This run uses the IHP SG13G2 PDK with a modified .lib file. The gates' delay, capacitance and power values were changed, so the results differ from those of the original IHP SG13G2. The other PDK files (.lef, .gds, wire RC) are unchanged.

<file path="src/rtl/pes_se_acc.sv">
// Batch accumulator behind the pes_se_M multiplier: sums up to N products per batch and hands the result downstream.
// Optional build macro PES_SE_ACC_SAT_EN: saturate the accumulator on overflow instead of wrapping.
module pes_se_acc #(
   parameter int PROD_W = 8,
   parameter int N      = 4,
   parameter int ACC_W  = 10,
   parameter int CNT_W  = 3
) (
   input  logic              clk,
   input  logic              rst,
   input  logic [PROD_W-1:0] prod,
   input  logic              prod_valid,
   output logic              prod_ready,
   input  logic              flush,
   output logic [ACC_W-1:0]  sum,
   output logic [CNT_W-1:0]  cnt,
   output logic              ovf,
   output logic              sum_valid,
   input  logic              sum_ready
);

   // state   | meaning
   // S_IDLE  | empty batch, waiting for the first product
   // S_ACCUM | batch open, adding products until N terms or flush
   // S_HOLD  | result presented, waiting for downstream to take it
   typedef enum logic [1:0] {S_IDLE, S_ACCUM, S_HOLD} state_t;

   state_t             state_q;
   state_t             state_d;
   logic [ACC_W-1:0]   acc_q;
   logic [CNT_W-1:0]   cnt_q;
   logic               ovf_q;
   logic               accept;
   logic               take;
   logic [ACC_W:0]     add_ext;
   logic               carry;
   logic [ACC_W-1:0]   acc_next;
   logic [CNT_W-1:0]   cnt_inc;

   assign accept  = prod_valid & prod_ready;
   assign take    = sum_valid & sum_ready;
   assign add_ext = {1'b0, acc_q} + (ACC_W+1)'(prod);
   assign carry   = add_ext[ACC_W];
   assign cnt_inc = cnt_q + CNT_W'(1);

`ifdef PES_SE_ACC_SAT_EN
   // Once saturated, the batch stays pinned at full scale until it is taken.
   assign acc_next = (carry | ovf_q) ? {ACC_W{1'b1}} : add_ext[ACC_W-1:0];
`else
   assign acc_next = add_ext[ACC_W-1:0];
`endif

   always_ff @(posedge clk) begin
      if (rst) begin
         state_q <= S_IDLE;
      end else begin
         state_q <= state_d;
      end
   end

   always_comb begin
      state_d = state_q;
      case (state_q)
         S_IDLE: begin
            if (accept) begin
               state_d = ((N == 1) || flush) ? S_HOLD : S_ACCUM;
            end
         end
         S_ACCUM: begin
            // A flush without a beat still closes a batch that holds at least one term.
            if (flush || (accept && (cnt_inc == CNT_W'(N)))) begin
               state_d = S_HOLD;
            end
         end
         S_HOLD: begin
            if (take) begin
               state_d = S_IDLE;
            end
         end
         default: state_d = S_IDLE;
      endcase
   end

   always_comb begin
      prod_ready = 1'b1;
      sum_valid  = 1'b0;
      if (state_q == S_HOLD) begin
         prod_ready = 1'b0;
         sum_valid  = 1'b1;
      end
   end

   always_ff @(posedge clk) begin
      if (rst) begin
         acc_q <= '0;
         cnt_q <= '0;
         ovf_q <= 1'b0;
      end else begin
         case (state_q)
            S_IDLE: begin
               if (accept) begin
                  acc_q <= ACC_W'(prod);
                  cnt_q <= CNT_W'(1);
                  ovf_q <= 1'b0;
               end
            end
            S_ACCUM: begin
               if (accept) begin
                  acc_q <= acc_next;
                  cnt_q <= cnt_inc;
                  ovf_q <= ovf_q | carry;
               end
            end
            S_HOLD: begin
               if (take) begin
                  acc_q <= '0;
                  cnt_q <= '0;
                  ovf_q <= 1'b0;
               end
            end
            default: begin
               acc_q <= '0;
               cnt_q <= '0;
               ovf_q <= 1'b0;
            end
         endcase
      end
   end

   assign sum = acc_q;
   assign cnt = cnt_q;
   assign ovf = ovf_q;

endmodule

</file>
<file path="config.mk">
export PLATFORM = ihp-sg13g2
export DESIGN_NAME = pes_se_acc
export DESIGN_NICKNAME = d
export VERILOG_FILES = /design/src/rtl/pes_se_acc.sv
export SDC_FILE = /design/constraint.sdc
export NUM_CORES = 1
export LEC_CHECK = 0
export BUFFER_PORTS_ARGS = -buffer_cell sg13g2_buf_4
export CAP_MARGIN = 20
export CORE_UTILIZATION = 54
export DETAILED_ROUTE_END_ITERATION = 10
export GPL_ROUTABILITY_DRIVEN = 1
export GPL_TIMING_DRIVEN = 0
export LIB_FILES = /design/modified/sg13g2_stdcell_typ_1p20V_25C.lib
export PLACE_DENSITY = 0.81
export SETUP_SLACK_MARGIN = 0.02
export SLEW_MARGIN = 10
export SYNTH_ARGS = -nofsm -noshare
export SYNTH_HDL_FRONTEND = slang
export SYNTH_SLANG_ARGS = --single-unit
</file>
<file path="constraint.sdc">
create_clock -name clk -period 3.1 [get_ports clk]
set_input_delay 0.62 -clock clk [delete_from_list [all_inputs] [get_ports clk]]
set_output_delay 0.62 -clock clk [all_outputs]
set_load 0.05 [all_outputs]
</file>
<file path="ihp-sg13g2_excerpts/config.mk">
# Some lines of ihp-sg13g2/config.mk
# A value set with ?= is a default, which the design's own settings replace.
export DONT_USE_CELLS += \
sg13g2_lgcp_1 \
sg13g2_sighold \
sg13g2_slgcp_1 \
sg13g2_dfrbp_2
export IO_PLACER_V ?= Metal2
export IO_PLACER_H ?= Metal3
export CORE_MARGIN ?= 17.5
export PLACE_DENSITY ?= 0.65
export MIN_ROUTING_LAYER    ?= Metal2
export MAX_ROUTING_LAYER    ?= Metal5
</file>
<file path="ihp-sg13g2_excerpts/tech.lef">
# Some lines of ihp-sg13g2/lef/sg13g2_tech.lef
LAYER Metal1
  TYPE ROUTING ;
  DIRECTION HORIZONTAL ;
  PITCH 0.42 ;
  WIDTH 0.16 ;
END Metal1
LAYER Metal2
  TYPE ROUTING ;
  DIRECTION VERTICAL ;
  PITCH 0.48 ;
  WIDTH 0.20 ;
END Metal2
LAYER Metal3
  TYPE ROUTING ;
  DIRECTION HORIZONTAL ;
  PITCH 0.42 ;
  WIDTH 0.20 ;
END Metal3
LAYER Metal4
  TYPE ROUTING ;
  DIRECTION VERTICAL ;
  PITCH 0.48 ;
  WIDTH 0.20 ;
END Metal4
LAYER Metal5
  TYPE ROUTING ;
  DIRECTION HORIZONTAL ;
  PITCH 0.42 ;
  WIDTH 0.20 ;
END Metal5
# Some lines of ihp-sg13g2/lef/sg13g2_stdcell.lef
SITE CoreSite
  CLASS CORE ;
  SIZE 0.48 BY 3.78 ;
END CoreSite
</file>
<file path="ihp-sg13g2_excerpts/setRC.tcl">
# Some lines of ihp-sg13g2/setRC.tcl
# kohm/um and pF/um, for estimates until the routed wires are extracted.
set_layer_rc -layer Metal2 -resistance 2.53519E-03 -capacitance 1.69121E-04
set_layer_rc -layer Metal3 -resistance 1.54329E-03 -capacitance 1.82832E-04
set_layer_rc -layer Metal4 -resistance 6.31424E-04 -capacitance 1.66454E-04
set_layer_rc -layer Metal5 -resistance 6.84051E-04 -capacitance 8.57431E-05
set_wire_rc -signal -resistance 2.07259E-03 -capacitance 1.73072E-04
set_wire_rc -clock -resistance 2.48603E-03 -capacitance 1.44812E-04
</file>
<file path="ihp-sg13g2_excerpts/modified/cells.lib">
/* Modified .lib (not the original IHP SG13G2 values) */
/* An excerpt, not the whole library; the values are the modified ones that the flow read. It holds,
   for a selection of cell families, the type with the most instances after synthesis of the first
   run. Some cells of the worst setup path after layout of the first run are included. Delay tables
   are given for some arcs of that path, cut to the rows and columns near its slews and loads. Where
   several tables fit an arc's edges, the slowest sets its delay; tables that set no delay on this
   path are left out. The other tables are samples, cut to their first index points. Other cells,
   attributes and tables are omitted. */
/* /design/modified/sg13g2_stdcell_typ_1p20V_25C.lib (modified) */
library (sg13g2_stdcell_typ_1p20V_25C) {
  delay_model : table_lookup;
  capacitive_load_unit (1,pf);
  leakage_power_unit : "1pW";
  time_unit : "1ns";
  voltage_unit : "1V";
  input_threshold_pct_fall : 50;
  input_threshold_pct_rise : 50;
  nom_voltage : 1.2;
  output_threshold_pct_fall : 50;
  output_threshold_pct_rise : 50;
  slew_lower_threshold_pct_fall : 20;
  slew_lower_threshold_pct_rise : 20;
  slew_upper_threshold_pct_fall : 80;
  slew_upper_threshold_pct_rise : 80;
  power_lut_template (POWER_7x7ds1) {
    variable_1 : input_transition_time;
    variable_2 : total_output_net_capacitance;
  }
  lu_table_template (TIMING_DELAY_7x7ds1) {
    variable_1 : input_net_transition;
    variable_2 : total_output_net_capacitance;
  }
  power_lut_template (passive_POWER_7x1ds1) {
    variable_1 : input_transition_time;
  }
  cell (sg13g2_a21oi_1) {
    area : 9.072;
    cell_leakage_power : 176.295;
    pin (Y) {
      direction : "output";
      function : "!((A1*A2)+B1)";
    }
    pin (A1) {
      direction : "input";
      capacitance : 0.00325503;
    }
    pin (A2) {
      direction : "input";
      capacitance : 0.00329345;
    }
    pin (B1) {
      direction : "input";
      capacitance : 0.00310855;
    }
  }
  cell (sg13g2_a221oi_1) {
    area : 14.5152;
    pin (Y) {
      direction : "output";
      function : "!((A1*A2)+(B1*B2)+C1)";
      timing () {
        related_pin : "B1";
        timing_sense : negative_unate;
        timing_type : combinational;
        when : "(A1 * !A2 * B2 * !C1)";
        cell_rise (TIMING_DELAY_7x7ds1) {
          index_1 ("0.0186, 0.0966");
          index_2 ("0.001, 0.0234, 0.039");
          values ( \
            "0.108797, 0.337704, 0.494517", \
            "0.1392, 0.371583, 0.529076" \
          );
        }
      }
    }
    pin (A1) {
      direction : "input";
      capacitance : 0.00320387;
    }
    pin (A2) {
      direction : "input";
      capacitance : 0.00324267;
    }
    pin (B1) {
      direction : "input";
      capacitance : 0.00315849;
    }
    pin (B2) {
      direction : "input";
      capacitance : 0.00326224;
    }
    pin (C1) {
      direction : "input";
      capacitance : 0.00308437;
    }
  }
  cell (sg13g2_and2_1) {
    area : 9.072;
    cell_leakage_power : 207.791;
    pin (X) {
      direction : "output";
      function : "(A*B)";
      timing () {
        related_pin : "A";
        timing_sense : positive_unate;
        timing_type : combinational;
        cell_rise (TIMING_DELAY_7x7ds1) {
          index_1 ("0.0186, 0.0966, 0.174");
          index_2 ("0.001, 0.0234");
          values ( \
            "0.0868497, 0.176957", \
            "0.129018, 0.220401", \
            "0.15669, 0.249155" \
          );
        }
      }
    }
    pin (A) {
      direction : "input";
      capacitance : 0.0031782;
    }
    pin (B) {
      direction : "input";
      capacitance : 0.00317015;
    }
  }
  cell (sg13g2_buf_1) {
    area : 7.2576;
    cell_leakage_power : 91.5631;
    pin (X) {
      direction : "output";
      function : "A";
      timing () {
        related_pin : "A";
        timing_sense : positive_unate;
        timing_type : combinational;
        cell_rise (TIMING_DELAY_7x7ds1) {
          index_1 ("0.174, 0.3294, 0.6408");
          index_2 ("0.001, 0.0234, 0.039");
          values ( \
            "0.155682, 0.256168, 0.321515", \
            "0.199362, 0.304056, 0.369279", \
            "0.258084, 0.373512, 0.438176" \
          );
        }
      }
    }
    pin (A) {
      direction : "input";
      capacitance : 0.00208232;
    }
  }
  cell (sg13g2_dfrbpq_1) {
    area : 48.9888;
    cell_leakage_power : 464.57;
    pin (Q) {
      direction : "output";
      function : "IQ";
      timing () {
        related_pin : "CLK";
        timing_sense : non_unate;
        timing_type : rising_edge;
        cell_fall (TIMING_DELAY_7x7ds1) {
          index_1 ("0.0966, 0.174, 0.3294");
          index_2 ("0.001, 0.0234");
          values ( \
            "0.347328, 0.446804", \
            "0.39309, 0.492514", \
            "0.459211, 0.558671" \
          );
        }
      }
    }
    pin (CLK) {
      direction : "input";
      capacitance : 0.00340671;
      internal_power () {
        rise_power (passive_POWER_7x1ds1) {
          index_1 ("0.0186, 0.0966");
          values ( \
            "0.00729089, 0.00703593" \
          );
        }
      }
    }
    pin (D) {
      direction : "input";
      capacitance : 0.00174613;
    }
    pin (RESET_B) {
      direction : "input";
      capacitance : 0.00625659;
    }
    ff (IQ,IQN) {
      clear : "RESET_B'";
      clocked_on : "CLK";
      next_state : "D";
    }
  }
  cell (sg13g2_inv_1) {
    area : 5.4432;
    cell_leakage_power : 55.4428;
    pin (Y) {
      direction : "output";
      function : "!(A)";
      timing () {
        related_pin : "A";
        timing_sense : negative_unate;
        timing_type : combinational;
        cell_rise (TIMING_DELAY_7x7ds1) {
          index_1 ("0.0186, 0.0966");
          index_2 ("0.001, 0.0234, 0.039");
          values ( \
            "0.0388673, 0.160455, 0.242179", \
            "0.0752851, 0.240746, 0.325726" \
          );
        }
      }
    }
    pin (A) {
      direction : "input";
      capacitance : 0.00352696;
    }
  }
  cell (sg13g2_mux2_1) {
    area : 18.144;
    cell_leakage_power : 332.558;
    pin (X) {
      direction : "output";
      function : "(!S*A0)+(S*A1)";
      timing () {
        related_pin : "A0";
        timing_sense : positive_unate;
        timing_type : combinational;
        cell_rise (TIMING_DELAY_7x7ds1) {
          index_1 ("0.0186, 0.0966");
          index_2 ("0.001, 0.0234, 0.039");
          values ( \
            "0.0878716, 0.166418, 0.21579", \
            "0.127371, 0.206288, 0.255768" \
          );
        }
      }
    }
    pin (A0) {
      direction : "input";
      capacitance : 0.00336447;
    }
    pin (A1) {
      direction : "input";
      capacitance : 0.00349038;
    }
    pin (S) {
      direction : "input";
      capacitance : 0.00611088;
    }
  }
  cell (sg13g2_nand2_1) {
    area : 7.2576;
    cell_leakage_power : 59.3093;
    pin (Y) {
      direction : "output";
      function : "!(A*B)";
      internal_power () {
        related_pin : "B";
        rise_power (POWER_7x7ds1) {
          index_1 ("0.0186, 0.0966, 0.174");
          index_2 ("0.001, 0.0234, 0.039");
          values ( \
            "0.00140025, 0.00150616, 0.00148844", \
            "0.00129074, 0.00140844, 0.00141217", \
            "0.00137425, 0.00136417, 0.00139081" \
          );
        }
      }
    }
    pin (A) {
      direction : "input";
      capacitance : 0.00297251;
    }
    pin (B) {
      direction : "input";
      capacitance : 0.00306746;
    }
  }
  cell (sg13g2_nand2b_1) {
    area : 9.072;
    pin (Y) {
      direction : "output";
      function : "!(!A_N*B)";
      timing () {
        related_pin : "A_N";
        timing_sense : positive_unate;
        timing_type : combinational;
        cell_rise (TIMING_DELAY_7x7ds1) {
          index_1 ("0.0966, 0.174");
          index_2 ("0.001, 0.0234, 0.039");
          values ( \
            "0.147813, 0.262069, 0.337684", \
            "0.184202, 0.299503, 0.374998" \
          );
        }
      }
    }
    pin (A_N) {
      direction : "input";
      capacitance : 0.00230945;
    }
    pin (B) {
      direction : "input";
      capacitance : 0.00311613;
    }
  }
  cell (sg13g2_nor2_1) {
    area : 7.2576;
    cell_leakage_power : 99.5082;
    pin (Y) {
      direction : "output";
      function : "!(A+B)";
    }
    pin (A) {
      direction : "input";
      capacitance : 0.0040441;
    }
    pin (B) {
      direction : "input";
      capacitance : 0.00388235;
    }
  }
  cell (sg13g2_nor2b_2) {
    area : 12.7008;
    pin (Y) {
      direction : "output";
      function : "!(A+!B_N)";
      timing () {
        related_pin : "A";
        timing_sense : negative_unate;
        timing_type : combinational;
        cell_rise (TIMING_DELAY_7x7ds1) {
          index_1 ("0.174, 0.3294");
          index_2 ("0.001, 0.0468, 0.078");
          values ( \
            "0.0851504, 0.325434, 0.451845", \
            "0.105089, 0.405256, 0.54487" \
          );
        }
      }
    }
    pin (A) {
      direction : "input";
      capacitance : 0.00754329;
    }
    pin (B_N) {
      direction : "input";
      capacitance : 0.00356503;
    }
  }
  cell (sg13g2_o21ai_1) {
    area : 9.072;
    cell_leakage_power : 195.026;
    pin (Y) {
      direction : "output";
      function : "!((A1+A2)*B1)";
      timing () {
        related_pin : "A1";
        timing_sense : negative_unate;
        timing_type : combinational;
        cell_rise (TIMING_DELAY_7x7ds1) {
          index_1 ("0.0186, 0.0966");
          index_2 ("0.001, 0.0234");
          values ( \
            "0.101599, 0.339913", \
            "0.144929, 0.389169" \
          );
        }
      }
      internal_power () {
        related_pin : "B1";
        rise_power (POWER_7x7ds1) {
          index_1 ("0.0186, 0.0966, 0.174");
          index_2 ("0.001, 0.0234, 0.039");
          values ( \
            "0.00108747, 0.00141724, 0.00141235", \
            "0.000988987, 0.00126568, 0.00129071", \
            "0.0010842, 0.0011728, 0.00126035" \
          );
        }
      }
    }
    pin (A1) {
      direction : "input";
      capacitance : 0.00377614;
    }
    pin (A2) {
      direction : "input";
      capacitance : 0.00374147;
    }
    pin (B1) {
      direction : "input";
      capacitance : 0.00359479;
    }
  }
  cell (sg13g2_or2_1) {
    area : 9.072;
    cell_leakage_power : 109.15;
    pin (X) {
      direction : "output";
      function : "(A+B)";
      timing () {
        related_pin : "B";
        timing_sense : positive_unate;
        timing_type : combinational;
        cell_fall (TIMING_DELAY_7x7ds1) {
          index_1 ("0.0186, 0.0966, 0.174");
          index_2 ("0.001, 0.0234, 0.039");
          values ( \
            "0.167732, 0.29405, 0.363969", \
            "0.230055, 0.358061, 0.428614", \
            "0.274258, 0.405218, 0.476225" \
          );
        }
      }
    }
    pin (A) {
      direction : "input";
      capacitance : 0.00266625;
    }
    pin (B) {
      direction : "input";
      capacitance : 0.00248089;
    }
  }
  cell (sg13g2_tiehi) {
    area : 7.2576;
    cell_leakage_power : 56.3241;
    pin (L_HI) {
      direction : "output";
      function : "1";
    }
  }
  cell (sg13g2_xnor2_1) {
    area : 14.5152;
    cell_leakage_power : 175.29;
    pin (Y) {
      direction : "output";
      function : "!(A^B)";
      timing () {
        related_pin : "A";
        timing_sense : non_unate;
        timing_type : combinational;
        cell_rise (TIMING_DELAY_7x7ds1) {
          index_1 ("0.0186, 0.0966");
          index_2 ("0.001, 0.0234, 0.039");
          values ( \
            "0.056028, 0.192007, 0.284637", \
            "0.0843959, 0.22514, 0.318145" \
          );
        }
      }
    }
    pin (A) {
      direction : "input";
      capacitance : 0.00545314;
    }
    pin (B) {
      direction : "input";
      capacitance : 0.00493566;
    }
  }
}
</file>
The following results are with the modified .lib, not the original.
; Yosys cells after proc, flatten, opt, wreduce, memory -nomap -nowiden
; Cells that the tools add are included.
[word_totals]
mem_bits_ro = 0
reg_bits = 16
elab_cells = 40
latchBits = 0
mem_bits_rw = 0
mem_count = 0
output_inout_bits = 16
[op_classes]
bitwise_logic = 3
n_mux = 19
shifts = 0
n_div = 0
eq_ne = 7
multipliers = 0
reduce_logical = 5
addsub = 2
magnitude_cmp = 0
[op_table]
columns = cell, count
row1 = 10-bit 2-to-1 mux, 3
row2 = 10-bit one-hot mux with 3 select lines, 1
row3 = 10-bit by 8-bit adder with 11-bit output, 1
row4 = 3-bit 2-to-1 mux, 3
row5 = 3-bit one-hot mux with 3 select lines, 1
row6 = 2-bit 2-to-1 mux, 4
row7 = "2-bit != test, second input constant", 4
row8 = 2-bit one-hot mux with 3 select lines, 1
row9 = 3-bit AND reduction, 2
row10 = 1-bit 2-to-1 mux, 5
row11 = "3-bit by 1-bit adder with 3-bit output, second input constant", 1
row12 = "3-bit == test, second input constant", 1
row13 = 1-bit one-hot mux with 3 select lines, 1
row14 = 1-bit bitwise AND, 2
row15 = "2-bit by 1-bit == test with 1-bit output, second input constant", 1
row16 = "2-bit == test, second input constant", 1
row17 = 2-bit logical NOT, 1
row18 = 1-bit logical AND, 1
row19 = 1-bit logical OR, 1
row20 = 1-bit bitwise OR, 1

; Logic depth before layout (Yosys ltp)
; Gate-level depths: netlist of the first run.
[logic_depth]
depth_word = 7
mapped_depth = 8
depth_no_buf = 7

; Least setup slack after synthesis of the first run
; No wires, ideal clock.
[synth_path]
path_type = register to output
startpoint = register state_q[0]
endpoint = output port sum_valid
stages_incl_launch_ff = 5
t_required_ns = 2.480
setup_slack_ns = 0.305
t_arrival_ns = 2.175
path_cell_list = dfrbpq_1 buf_1 inv_1 nand2_1 inv_1
[synth_via]
elab_chain_cells = 2
[synth_rtl]
columns = item, line_no
row1 = from (decl), 28  ; state_t state_q;
row2 = from (signal assigned), 57  ; state_q <= state_d;
row3 = 2-bit == test, 87  ; if (state_q == S_HOLD) begin
row4 = 1-bit 2-to-1 mux, 87
row5 = to (decl), 18  ; output logic sum_valid,
; No other way between the ends.

; Worst setup path in the final report of the first run
[layout_path]
startpoint = register state_q[1]
endpoint = register ovf_q, in the netlist ovf
[layout_via]
elab_chain_cells = 5
[layout_rtl]
columns = item, line_no
row1 = 2-bit == test, "87, 99"
row2 = 1-bit 2-to-1 mux, 87
row3 = 1-bit bitwise AND (on tied branches), "40, 41"
row4 = 2-bit != test (no source line), n/a
row5 = 3-bit AND reduction (no source line), n/a
row6 = to (signal assigned), 111  ; ovf_q <= ovf_q | carry;
row7 = to (decl), 32  ; logic ovf_q;
; Parallel ways exist; a longest one is shown, timed or not.
; A chain may end at the register's enable or synchronous reset.

; Use of the excerpt's cells after synthesis of the first run
[synth_cell_usage]
columns = lib_cell, count, total_area_um2
row1 = nand2_1, 29, 210.5
row2 = o21ai_1, 20, 181.4
row3 = nor2_1, 19, 137.9
row4 = dfrbpq_1, 16, 783.8
row5 = a21oi_1, 15, 136.1
row6 = inv_1, 11, 59.9
row7 = nand2b_1, 5, 45.4
row8 = mux2_1, 4, 72.6
row9 = or2_1, 4, 36.3
row10 = a221oi_1, 3, 43.5
row11 = buf_1, 3, 21.8
row12 = xnor2_1, 2, 29.0
row13 = and2_1, 2, 18.1
row14 = nor2b_2, 1, 12.7
row15 = tiehi, 1, 7.3
row16 = types not in the excerpt (15), 45, 547.6
row17 = total, 180, 2343.9

; Worst setup path after layout of the first run, arc by arc
; Extracted parasitics: loads include the wires, and delays are computed at the effective capacitance, not at the whole load.
[layout_path_start]
path_type = register to register
launch_clk_at_ns = 0.3077
[layout_arcs]
columns = lib_cell, arc, edges, wire_delay_in_ns, input_slew_ns, load_cap_pF, arc_delay_ns
row1 = dfrbpq_1, CLK->Q, rise->fall, 0.0000, 0.1005, 0.0055, 0.3697
row2 = buf_2, A->X, fall->fall, 0.0001, 0.0480, 0.0070, 0.1242
row3 = buf_1, A->X, fall->fall, 0.0000, 0.0372, 0.0453, 0.2470
row4 = nor2b_2, A->Y, fall->rise, 0.0006, 0.2169, 0.0155, 0.1717
row5 = buf_2, A->X, rise->rise, 0.0000, 0.1469, 0.0421, 0.2604
row6 = nand2b_1, A_N->Y, rise->rise, 0.0008, 0.1443, 0.0137, 0.2355
row7 = buf_1, A->X, rise->rise, 0.0001, 0.1847, 0.0168, 0.2298
row8 = buf_2, A->X, rise->rise, 0.0002, 0.1184, 0.0430, 0.2487
row9 = nand3_1, C->Y, rise->fall, 0.0006, 0.1459, 0.0052, 0.2094
row10 = or2_1, B->X, fall->fall, 0.0000, 0.1672, 0.0050, 0.2937
row11 = a221oi_1, B1->Y, fall->rise, 0.0000, 0.0717, 0.0033, 0.1532
[layout_path_end]
t_arrival_ns = 2.8539
t_required_ns = 3.1243
setup_slack_ns = 0.2704

The following results are with the modified .lib, not the original.
==> results.sh, run 1 <==
export IMPL_share_of_final_layout_standard_cells_stronger_than_drive_strength_1=0.185
export IMPL_setup_repair_after_global_routing_missed_its_margin="false"
export IMPL_worstHoldPathType="input pin to flip-flop"
export IMPL_cts_htree_levels=2
export IMPL_dp_hpwl_um=4120
export IMPL_areaGrowthSynthToFinish_pct=26.6
export IMPL_hold_viol=0
export IMPL_run_status="complete, no violations"
export IMPL_gr_usage_metal2=0.204
export IMPL_worstSetupEndpointType="flip-flop"
export IMPL_detail_route_wl_per_cell_um=21.7
export IMPL_synth_main_ff_cell="dfrbpq_1"
export IMPL_r2r_setup_slack_ns=0.27
export IMPL_power_static_leakage_nw=94.6
export IMPL_grt_start_max_net_pins=9
export IMPL_slew_headroom=0.812
export IMPL_antennaDiodeCount=0
export IMPL_commonest_cells_after_routing_fill_and_taps_aside="29 x nand2_1, 28 x buf_4, 20 x o21ai_1, 19 x nor2_1"
export IMPL_worstSkewPairLatency_ns=0.31
export IMPL_layout_cells_most_common="nand2_1"
export IMPL_n_tap_cell=0
export IMPL_io_pins=29
export IMPL_finalMaxSlewViolations=0
export IMPL_yosysWarnings=1
export IMPL_max_clock_freq_mhz=353
export IMPL_core_region_area_mm2=0.00419
export IMPL_period_minus_slack_ns=2.83
export IMPL_max_fanout_violation_count=0
export IMPL_chipWidth_um=101
export IMPL_power_density_mw_per_mm2=132
export IMPL_vias_in_the_first_global_route=1370
export IMPL_synth_distinct_cells=30
export IMPL_cts_tree="built"
export IMPL_iteration_count_of_the_initial_detailed_routing_pass=4
export IMPL_final_nets=253
export IMPL_critPathKind="flip-flop to flip-flop"
export IMPL_gpl_final_weighted_congestion=0.483
export IMPL_critPathArrivalTime_ns=2.85
export IMPL_portBuffers=26
export IMPL_die_area_mm2=0.0102
export IMPL_timing_worst_slew_pin_value_ns=0.471
export IMPL_timing_clock_skew_ns=0.0175
export IMPL_grt_ovfl_total=0
export IMPL_groute_usage_overall=0.0734
export IMPL_r2r_start="state_q[1]"
export IMPL_route_antenna_remaining_nets=0
export IMPL_cp_startpoint="state_q[1]"
export IMPL_syn_cell_area_mm2=0.00234
export IMPL_top_usage_layer="Metal2"
export IMPL_wl_um=5180
export IMPL_post_cts_hold_buffer_count=0
export IMPL_finalCritPeriodShare=0.913
export IMPL_ir_drop_mv=1.67
export IMPL_initial_core_util=0.559
export IMPL_cts_num_sinks=16
export IMPL_synth_yosys_seq_area_share=0.334
export IMPL_syn_mean_instance_area_um2=13.0
export IMPL_grt_metal3_usage=0.0979
export IMPL_fp_dieH_um=101
export IMPL_setup_violations=0
export IMPL_drt_drc_violations_left=0
export IMPL_post_layout_total_power_mw=0.393
export IMPL_maxCapViolations=0
export IMPL_ctsLongestPathBuffers=2
export IMPL_worst_setup_path_endpoint="ovf"
export IMPL_crit_path_start_kind="flip-flop"
export IMPL_clk_root_buffer_cell="buf_2"
export IMPL_synth_ff_latch_count=16
export IMPL_fin_hold_ws_ns=0.524
export IMPL_wire_length_of_the_first_global_routing_pass_um=8370
export IMPL_grt_antenna_before_repair=0
export IMPL_final_setup_tns_ns=0
export IMPL_worstReg2RegEnd="ovf"
export IMPL_numCtsBuffers=5
export IMPL_worst_r2r_path_depth=10
export IMPL_worst_endpoint_required_ns=3.12
export IMPL_critical_path_max_fanout=8
export IMPL_vias_per_cell=6.17
export IMPL_clkTransAtPathRegs_ns=0.10
export IMPL_gr_usage_metal4=0.00808
export IMPL_synth_cells=180
export IMPL_rows=17
export IMPL_detailroute_via_count=1469
export IMPL_first_iter_violations=131
-- cell type report --
| cell class | count | area [um2] |
|---|---|---|
| Multi-Input combinational cell | 144 | 1400 |
| Fill cell | 203 | 1230 |
| Sequential cell | 16 | 784 |
| Timing Repair Buffer | 38 | 470 |
| Tie cell | 16 | 116 |
| Buffer | 8 | 98.0 |
| Inverter | 11 | 59.9 |
| Clock buffer | 5 | 45.4 |
-- how the worst min path moves through the flow --
stage / slack (ns) / endpoint / cells past startpoint / start
after floorplan: 0.63 / state_q[0] / 2 / state_q[1]
after global placement: 0.55 / ovf / 2 / ovf
after detailed placement: 0.58 / cnt[2] / 2 / cnt[2]
after CTS: 0.52 / sum[6] / 2 / rst
after global routing: 0.50 / sum[6] / 2 / rst
final: 0.52 / sum[6] / 2 / rst
-- registers in the layout, indices dropped and copies added, names as in the netlist --
signal and flops:
sum 10, state_q 2, cnt 3, ovf 1
-- worst max-delay path, cell delays in order, from the launching register on --
cell	delay, ns
dfrbpq_1	0.37
buf_2	0.12
buf_1	0.25
nor2b_2	0.17
buf_2	0.26
nand2b_1	0.24
buf_1	0.23
buf_2	0.25
nand3_1	0.21
or2_1	0.29
a221oi_1	0.15
-- per-layer routing --
| metal | vias to the layer above | part of all wire | routed length [um] |
|---|---|---|---|
| Metal5 | - | 0.0056 | 29 |
| Metal4 | 3 | 0.092 | 475 |
| Metal3 | 89 | 0.40 | 2060 |
| Metal2 | 641 | 0.50 | 2610 |
| Metal1 | 736 | - | - |
-- repair_timing --
item                                    4_1_cts  5_1_grt
endpoints found under the setup margin        0        3
setup buffers                                 0        3
resized for setup                             0        2
-- logic make-up after synthesis --
logic type	after synthesis	synth area share
xor gates and xnor gates	4	0.0248
buffers and inverters	19	0.0673
and+or+nand+nor	82	0.295
AOI/OAI and AO/OA	51	0.219
DFF	16	0.334
muxes	7	0.0565
other	1	0.00310
-- where the power goes --
group	total, mW	switching, mW	internal, mW
Clock	0.0759	0.0548	0.0211
Combinational	0.116	0.0797	0.0360
Sequential	0.201	0.0102	0.191
-- synthesized netlist by cell type, drive strengths merged (4+ instances only) --
master / number / area [um2]
nand2: 29 / 210
dfrbpq: 16 / 784
nor2: 19 / 138
nor3: 4 / 36.3
o21ai: 20 / 181
buf: 7 / 83.5
a22oi: 8 / 86.8
a21o: 4 / 50.8
inv: 11 / 59.9
or2: 4 / 36.3
nand2b: 5 / 45.4
mux2: 7 / 132
nor2b: 5 / 49.0
nand3: 6 / 54.4
a21oi: 16 / 151
nor4: 5 / 65.3
-- stage by stage --
step / setup WS, ns / area, um2 / std cells / util
2_1_floorplan: 0.305 / 2450 / 195 / -
3_3_place_gp: 0.227 / 2830 / 221 / 0.675
3_5_place_dp: 0.00576 / 2900 / 230 / 0.690
4_1_cts: 0.0788 / 2940 / 235 / 0.701
5_1_grt: 0.0642 / 2970 / 238 / 0.708
6_report: 0.270 / 2970 / 238 / 0.708
No activity file was read; power rests on OpenSTA's default activity.
==> inputs of run 2 (changes only) <==
--- a/config.mk
+++ b/config.mk
@@ -5,14 +5,16 @@
 export SDC_FILE = /design/constraint.sdc
 export NUM_CORES = 1
 export LEC_CHECK = 0
+export ABC_AREA = 1
 export BUFFER_PORTS_ARGS = -buffer_cell sg13g2_buf_4
 export CAP_MARGIN = 20
-export CORE_UTILIZATION = 54
+export CORE_AREA = 18 18 81 84
 export DETAILED_ROUTE_END_ITERATION = 10
+export DIE_AREA = 0 0 99 102
 export GPL_ROUTABILITY_DRIVEN = 1
 export GPL_TIMING_DRIVEN = 0
 export LIB_FILES = /design/modified/sg13g2_stdcell_typ_1p20V_25C.lib
-export PLACE_DENSITY = 0.81
+export PLACE_DENSITY = 0.78
 export SETUP_SLACK_MARGIN = 0.02
 export SLEW_MARGIN = 10
 export SYNTH_ARGS = -nofsm -noshare
The following results are with the modified .lib, not the original.
==> run 2 against run 1 <==
Net effect: die area down 0.78%; fmax up 7.9%; register-to-register slack better by 0.21 ns; non-clock buffer count down 11; synthesized cell count down 18%; worst hold slack better by 0.026 ns; via count down 23%; count of clock-buffer cells in the layout unchanged; critical path depth unchanged; combinational power up 61%; sequential share of layout area up 4.4 points; critical path type unchanged; largest cell class unchanged.
==> results.sh, run 2 <==
export IMPL_areaGrowthSynthToFinish_pct=29.2
export IMPL_n_tap_cell=0
export IMPL_portBuffers=27
export IMPL_io_pins=29
export IMPL_synth_ff_latch_count=16
export IMPL_antennaDiodeCount=0
export IMPL_hold_path_depth=2
export IMPL_drt_drc_violations_left=0
export IMPL_synthDominantCellAreaShare=0.399
export IMPL_wire_length_of_the_first_global_routing_pass_um=6930
export IMPL_cts_htree_levels=2
export IMPL_synthTopCellsByArea="dfrbpq_1 40%, a21oi_1 15%, o21ai_1 7.8%"
export IMPL_power_switching_mw=0.209
export IMPL_die_area_mm2=0.0101
export IMPL_yosysWarnings=1
export IMPL_worstReg2RegEnd="cnt[1]"
export IMPL_syn_mean_instance_area_um2=13.3
export IMPL_hold_path_endpoint="ovf"
export IMPL_cp_slowest_stage_delay_ns=0.50
export IMPL_power_clock_fraction=0.156
export IMPL_synth_yosys_seq_area_share=0.399
export IMPL_crit_path_start_kind="flip-flop"
export IMPL_flip_flop_count_of_the_largest_register_all_copies_and_words_added=10
export IMPL_worst_endpoint_required_ns=3.15
export IMPL_timing_clock_skew_ns=0.0125
export IMPL_final_nets=214
export IMPL_worstSkewPairLatency_ns=0.31
export IMPL_post_cts_hold_buffer_count=0
export IMPL_cts_tree="built"
export IMPL_route_antenna_remaining_nets=0
export IMPL_critPathKind="flip-flop to flip-flop"
export IMPL_synth_distinct_cells=25
export IMPL_timing_critical_path_cells="inv_1 > nor2_1 > inv_1 > nor2_2 > a21oi_1 > inv_4 > buf_2 > buf_1 > nor2_1 > nor3_1"
export IMPL_critical_path_max_fanout=8
export IMPL_hold_viol=0
export IMPL_clkTransAtPathRegs_ns=0.09
export IMPL_run_status="complete, no violations"
export IMPL_syn_cell_area_mm2=0.00197
export IMPL_finalMaxSlewViolations=0
export IMPL_max_clock_freq_mhz=381
export IMPL_gpl_final_weighted_congestion=0.463
export IMPL_pre_cts_slack_ns=0.528
export IMPL_hold_start="ovf"
export IMPL_wl_um=4190
export IMPL_r2r_start="state_q[1]"
export IMPL_rows=17
export IMPL_ir_drop_mv=1.45
export IMPL_share_comb_of_total_power=0.387
export IMPL_synth_cells=148
export IMPL_grt_antenna_before_repair=0
export IMPL_iteration_count_of_the_initial_detailed_routing_pass=4
export IMPL_period_minus_slack_ns=2.62
export IMPL_vias_per_cell=5.66
export IMPL_detail_route_wl_per_cell_um=21.1
export IMPL_chipWidth_um=99
export IMPL_detailroute_via_count=1127
export IMPL_clk_root_buffer_cell="buf_2"
export IMPL_power_switching_share=0.433
export IMPL_timing_worst_slew_pin_value_ns=0.389
export IMPL_numCtsBuffers=5
export IMPL_ctsLongestPathBuffers=2
export IMPL_synth_top_cell_by_area="dfrbpq_1"
export IMPL_first_iter_violations=74
export IMPL_layout_cells_most_common="a21oi_1"
export IMPL_setup_violations=0
export IMPL_synth_main_ff_cell="dfrbpq_1"
export IMPL_cts_num_sinks=16
export IMPL_fp_dieH_um=102
export IMPL_synth_cells_most_frequent="32 x a21oi_1, 20 x nor2_1, 17 x o21ai_1"
export IMPL_grt_start_max_net_pins=9
export IMPL_vias_in_the_first_global_route=1133
export IMPL_post_cts_resized=0
export IMPL_cts_repair_timing_setup_buffer_count=0
export IMPL_share_of_final_layout_standard_cells_stronger_than_drive_strength_1=0.241
export IMPL_maxCapViolations=0
export IMPL_grt_ovfl_total=0
export IMPL_setup_repair_after_global_routing_missed_its_margin="false"
export IMPL_finalCritPeriodShare=0.846
export IMPL_core_region_area_mm2=0.00401
export IMPL_n_fill_cell=224
export IMPL_power_share_sequential=0.457
export IMPL_initial_core_util=0.490
export IMPL_r2r_setup_slack_ns=0.48
export IMPL_worstSetupEndpointType="flip-flop"
export IMPL_max_fanout_violation_count=0
export IMPL_worstHoldPathType="flip-flop to flip-flop"
export IMPL_groute_usage_overall=0.0644
export IMPL_critPathArrivalTime_ns=2.67
export IMPL_worst_r2r_path_depth=10
export IMPL_critical_path_slowest_cell="dfrbpq_1"
export IMPL_power_density_mw_per_mm2=190
export IMPL_dp_hpwl_um=3420
export IMPL_final_setup_tns_ns=0
export IMPL_commonest_cells_after_routing_fill_and_taps_aside="32 x a21oi_1, 28 x buf_4, 20 x nor2_1, 17 x o21ai_1"
export IMPL_internal_power_mw=0.273
export IMPL_slew_headroom=0.845
export IMPL_power_static_leakage_nw=104
export IMPL_synth_most_common_cell="a21oi_1"
export IMPL_layout_setup_ws_ns=0.478
-- run 2: cell types whose count changed after synthesis, sizes merged, moves of 6 or more --
cell   delta
a21oi    +21
nand2    -21
a22oi     -7
inv       +7
mux2      -7
nand3     -6
-- run 2: cells by family after synthesis --
kind of cell	share of synthesized area
compound gates	0.282
xor+xnor	0.0369
buf+inv	0.0738
flops	0.399
other cells	0.00369
simple gates	0.205
-- run 2: stage by stage --
step | instance area (um2) | power [mW] | std cells | hold slack [ns] | utilization
floorplan | 2080 | 0.352 | 163 | 0.632 | -
global placement | 2470 | 0.400 | 190 | 0.490 | 0.615
detailed placement | 2500 | 0.413 | 194 | 0.520 | 0.623
finish | 2540 | 0.482 | 199 | 0.550 | 0.634
global route | 2540 | 0.517 | 199 | 0.568 | 0.634
CTS | 2540 | 0.486 | 199 | 0.562 | 0.634
-- run 2: area by class of cell --
cell class | instances | area [um2] | area share
Sequential cell | 16 | 784 | 0.308
Multi-Input combinational cell | 109 | 1030 | 0.405
Timing Repair Buffer | 31 | 421 | 0.166
Tie cell | 16 | 116 | 0.0457
Clock buffer | 5 | 45.4 | 0.0178
Inverter | 18 | 105 | 0.0414
Buffer | 4 | 39.9 | 0.0157
-- run 2: power groups by stage --
stage / combinational, mW / clock (mW) / sequential (mW)
after floorplan: 0.0986 / 0 / 0.253
after global routing: 0.208 / 0.0853 / 0.224
after CTS: 0.188 / 0.0778 / 0.221
after detailed placement: 0.187 / 0 / 0.225
final: 0.187 / 0.0751 / 0.220
after global placement: 0.177 / 0 / 0.223
-- run 2: per-layer routing --
metal | share of wire | GRT usage | routed length [um] | vias up
Metal2 | 0.56 | 0.175 | 2340 | 489
Metal4 | 0.066 | 0.00423 | 278 | 0
Metal1 | - | - | - | 595
Metal3 | 0.37 | 0.0877 | 1570 | 43
Metal5 | 0 | 0 | 0 | -
-- run 2: how the worst max path moves through the flow --
stage / startpoint / endpoint / slack, ns / cells after the start
final: state_q[1] / cnt[1] / 0.48 / 10
after global routing: state_q[1] / cnt[1] / 0.13 / 10
after CTS: state_q[1] / cnt[1] / 0.46 / 10
after detailed placement: state_q[1] / cnt[1] / 0.53 / 10
after global placement: prod[0] / sum[8] / 0.65 / 12
after floorplan: state_q[1] / cnt[1] / 0.05 / 9
-- run 2: critical path: cells and delay by family (launching register included) --
kind	cells	cell delay, ns
AOI/OAI and AO/OA	1	0.19
and+or+nand+nor	4	0.63
buffers and inverters	5	1.04
DFF	1	0.50
==> inputs of run 3 (changes only) <==
--- a/config.mk
+++ b/config.mk
@@ -8,13 +8,12 @@
 export ABC_AREA = 1
 export BUFFER_PORTS_ARGS = -buffer_cell sg13g2_buf_4
 export CAP_MARGIN = 20
-export CORE_AREA = 18 18 81 84
+export CORE_UTILIZATION = 49
 export DETAILED_ROUTE_END_ITERATION = 10
-export DIE_AREA = 0 0 99 102
 export GPL_ROUTABILITY_DRIVEN = 1
 export GPL_TIMING_DRIVEN = 0
 export LIB_FILES = /design/modified/sg13g2_stdcell_typ_1p20V_25C.lib
-export PLACE_DENSITY = 0.78
+export PLACE_DENSITY = 0.79
 export SETUP_SLACK_MARGIN = 0.02
 export SLEW_MARGIN = 10
 export SYNTH_ARGS = -nofsm -noshare
==> constraint.sdc (replaced) <==
create_clock -name clk -period 2.4 [get_ports clk]
set_input_delay 0.48 -clock clk [delete_from_list [all_inputs] [get_ports clk]]
set_output_delay 0.48 -clock clk [all_outputs]
set_load 0.05 [all_outputs]
The following results are with the modified .lib, not the original.
==> run 3 against run 2 <==
Net effect: sequential power is 29% higher; die area shrank 4.2%; highest routed layer unchanged; wire length is 2.7% higher; largest cell class unchanged.
==> results.sh, run 3 (synthesized netlist as in run 2, its figures left out) <==
export IMPL_worstPathBufferInverterCount=5
export IMPL_detail_route_wirelength_metal2_um=2360
export IMPL_critical_path_slowest_cell="dfrbpq_2"
export IMPL_final_setup_tns_ns=0
export IMPL_dp_cells=194
export IMPL_numCtsBuffers=5
export IMPL_post_layout_total_power_mw=0.639
export IMPL_period_minus_slack_ns=2.19
export IMPL_route_antenna_remaining_nets=0
export IMPL_grt_ovfl_total=0
export IMPL_timing_critical_path_cells="inv_1 > nor2_2 > inv_4 > nor2_2 > a21oi_1 > inv_4 > buf_2 > buf_2 > nor2_1 > nor3_1"
export IMPL_portBuffers=27
export IMPL_crit_path_start_kind="flip-flop"
export IMPL_iteration_count_of_the_initial_detailed_routing_pass=4
export IMPL_n_tap_cell=0
export IMPL_share_of_final_layout_standard_cells_stronger_than_drive_strength_1=0.270
export IMPL_hold_path_depth=3
export IMPL_grt_antenna_before_repair=0
export IMPL_detailroute_via_count=1170
export IMPL_multiInputGateArea_mm2=0.00103
export IMPL_worst_r2r_path_depth=10
export IMPL_power_density_mw_per_mm2=241
export IMPL_wire_length_of_the_first_global_routing_pass_um=6880
export IMPL_critPathKind="flip-flop to flip-flop"
export IMPL_finalCritPeriodShare=0.912
export IMPL_cell_family_contributing_the_most_delay_on_the_critical_path="buffers and inverters"
export IMPL_commonest_cells_after_routing_fill_and_taps_aside="32 x a21oi_1, 28 x buf_4, 19 x nor2_1, 17 x o21ai_1, 16 x tiehi"
export IMPL_first_iter_violations=108
export IMPL_flip_flop_count_of_the_largest_register_all_copies_and_words_added=10
export IMPL_timing_clock_skew_ns=0.0140
export IMPL_setup_violations=0
export IMPL_worst_endpoint_required_ns=2.46
export IMPL_grt_start_max_net_pins=9
export IMPL_vias_per_cell=5.55
export IMPL_dp_hpwl_um=3320
export IMPL_ctsLongestPathBuffers=2
export IMPL_core_region_area_mm2=0.00380
export IMPL_placed_area_mm2=0.00251
export IMPL_maxCapViolations=0
export IMPL_finalCoreUtilization=0.697
export IMPL_run_status="complete, no violations"
export IMPL_antennaDiodeCount=0
export IMPL_ir_drop_mv=1.79
export IMPL_setup_repair_after_global_routing_missed_its_margin="false"
export IMPL_clk_root_buffer_cell="buf_2"
export IMPL_cp_slowest_stage_delay_ns=0.41
export IMPL_power_static_leakage_nw=90.7
export IMPL_post_cts_hold_buffer_count=0
export IMPL_final_nets=226
export IMPL_worstSkewPairLatency_ns=0.32
export IMPL_postLayoutCellArea_mm2=0.00265
export IMPL_max_clock_freq_mhz=457
export IMPL_worstSetupEndpointType="flip-flop"
export IMPL_n_fill_cell=182
export IMPL_gpl_final_weighted_congestion=0.465
export IMPL_regArea_um2=791
export IMPL_chipWidth_um=98.4
export IMPL_drt_drc_violations_left=0
export IMPL_worstHoldPathType="input pin to flip-flop"
export IMPL_vias_in_the_first_global_route=1095
export IMPL_critical_path_max_fanout=8
export IMPL_cts_tree="built"
export IMPL_finalMaxSlewViolations=0
export IMPL_areaGrowthSynthToFinish_pct=34.8
export IMPL_initial_core_util=0.517
export IMPL_timing_worst_slew_pin_value_ns=0.391
export IMPL_groute_usage_overall=0.0677
export IMPL_layout_cells_most_common="a21oi_1"
export IMPL_max_fanout_violation_count=0
export IMPL_fp_dieH_um=98.4
export IMPL_worstSetupPathDepth=10
export IMPL_rows=16
export IMPL_io_pins=29
export IMPL_clkTransAtPathRegs_ns=0.09
export IMPL_wl_um=4310
export IMPL_post_layout_nonfiller_instances=211
export IMPL_die_area_mm2=0.00967
export IMPL_cts_num_sinks=16
export IMPL_slew_headroom=0.844
export IMPL_critPathArrivalTime_ns=2.25
export IMPL_cts_htree_levels=2
export IMPL_hold_viol=0
export IMPL_metal3_wire_length_um=1740
export IMPL_wl_metal4_um=207
export IMPL_detail_route_wl_per_cell_um=20.4
run 3: metal layers:
layer	part of all wire	vias up	track usage
Metal1	-	628	-
Metal2	0.55	497	0.188
Metal3	0.40	45	0.0952
Metal4	0.048	0	0
Metal5	0	-	0
run 3: final timing paths:
path | startpoint | to | slack (ns)
worst min register to register | ovf | ovf | 0.55
worst min-delay path | prod[3] | sum[3] | 0.46
worst max-delay path | state_q[1] | cnt[1] | 0.21
worst max register to register | state_q[1] | cnt[1] | 0.21
run 3: stage by stage:
stage          setup slack [ns]  hold WS [ns]
2_1_floorplan            0.0821         0.632
3_3_place_gp             0.0989         0.489
3_5_place_dp           -0.00645         0.512
4_1_cts                  0.0470         0.453
5_1_grt                  0.0193         0.431
6_report                  0.211         0.457
run 3: cell type report:
type	instances	share of cell area
buffer	4	0.0151
clock buffer	5	0.0171
inverter	18	0.0418
multi-input combinational	109	0.390
sequential	16	0.298
tie	16	0.0438
timing repair buffer	43	0.194
run 3: where the power goes:
group / total (mW) / internal, mW / switching (mW)
Sequential: 0.283 / 0.263 / 0.0199
Combinational: 0.259 / 0.0707 / 0.189
Clock: 0.0963 / 0.0271 / 0.0692
run 3: repair_timing:
action / CTS / global route
endpoints found under the setup margin: 4 / 14
gates cloned: 0 / 0
resized for setup: 2 / 5
setup buffers: 0 / 12
pin swaps: 0 / 4
run 3: tightest hold or removal path, stage by stage:
cell     delay (ns)
buf_4          0.09
a21oi_1        0.08
a21oi_1        0.07
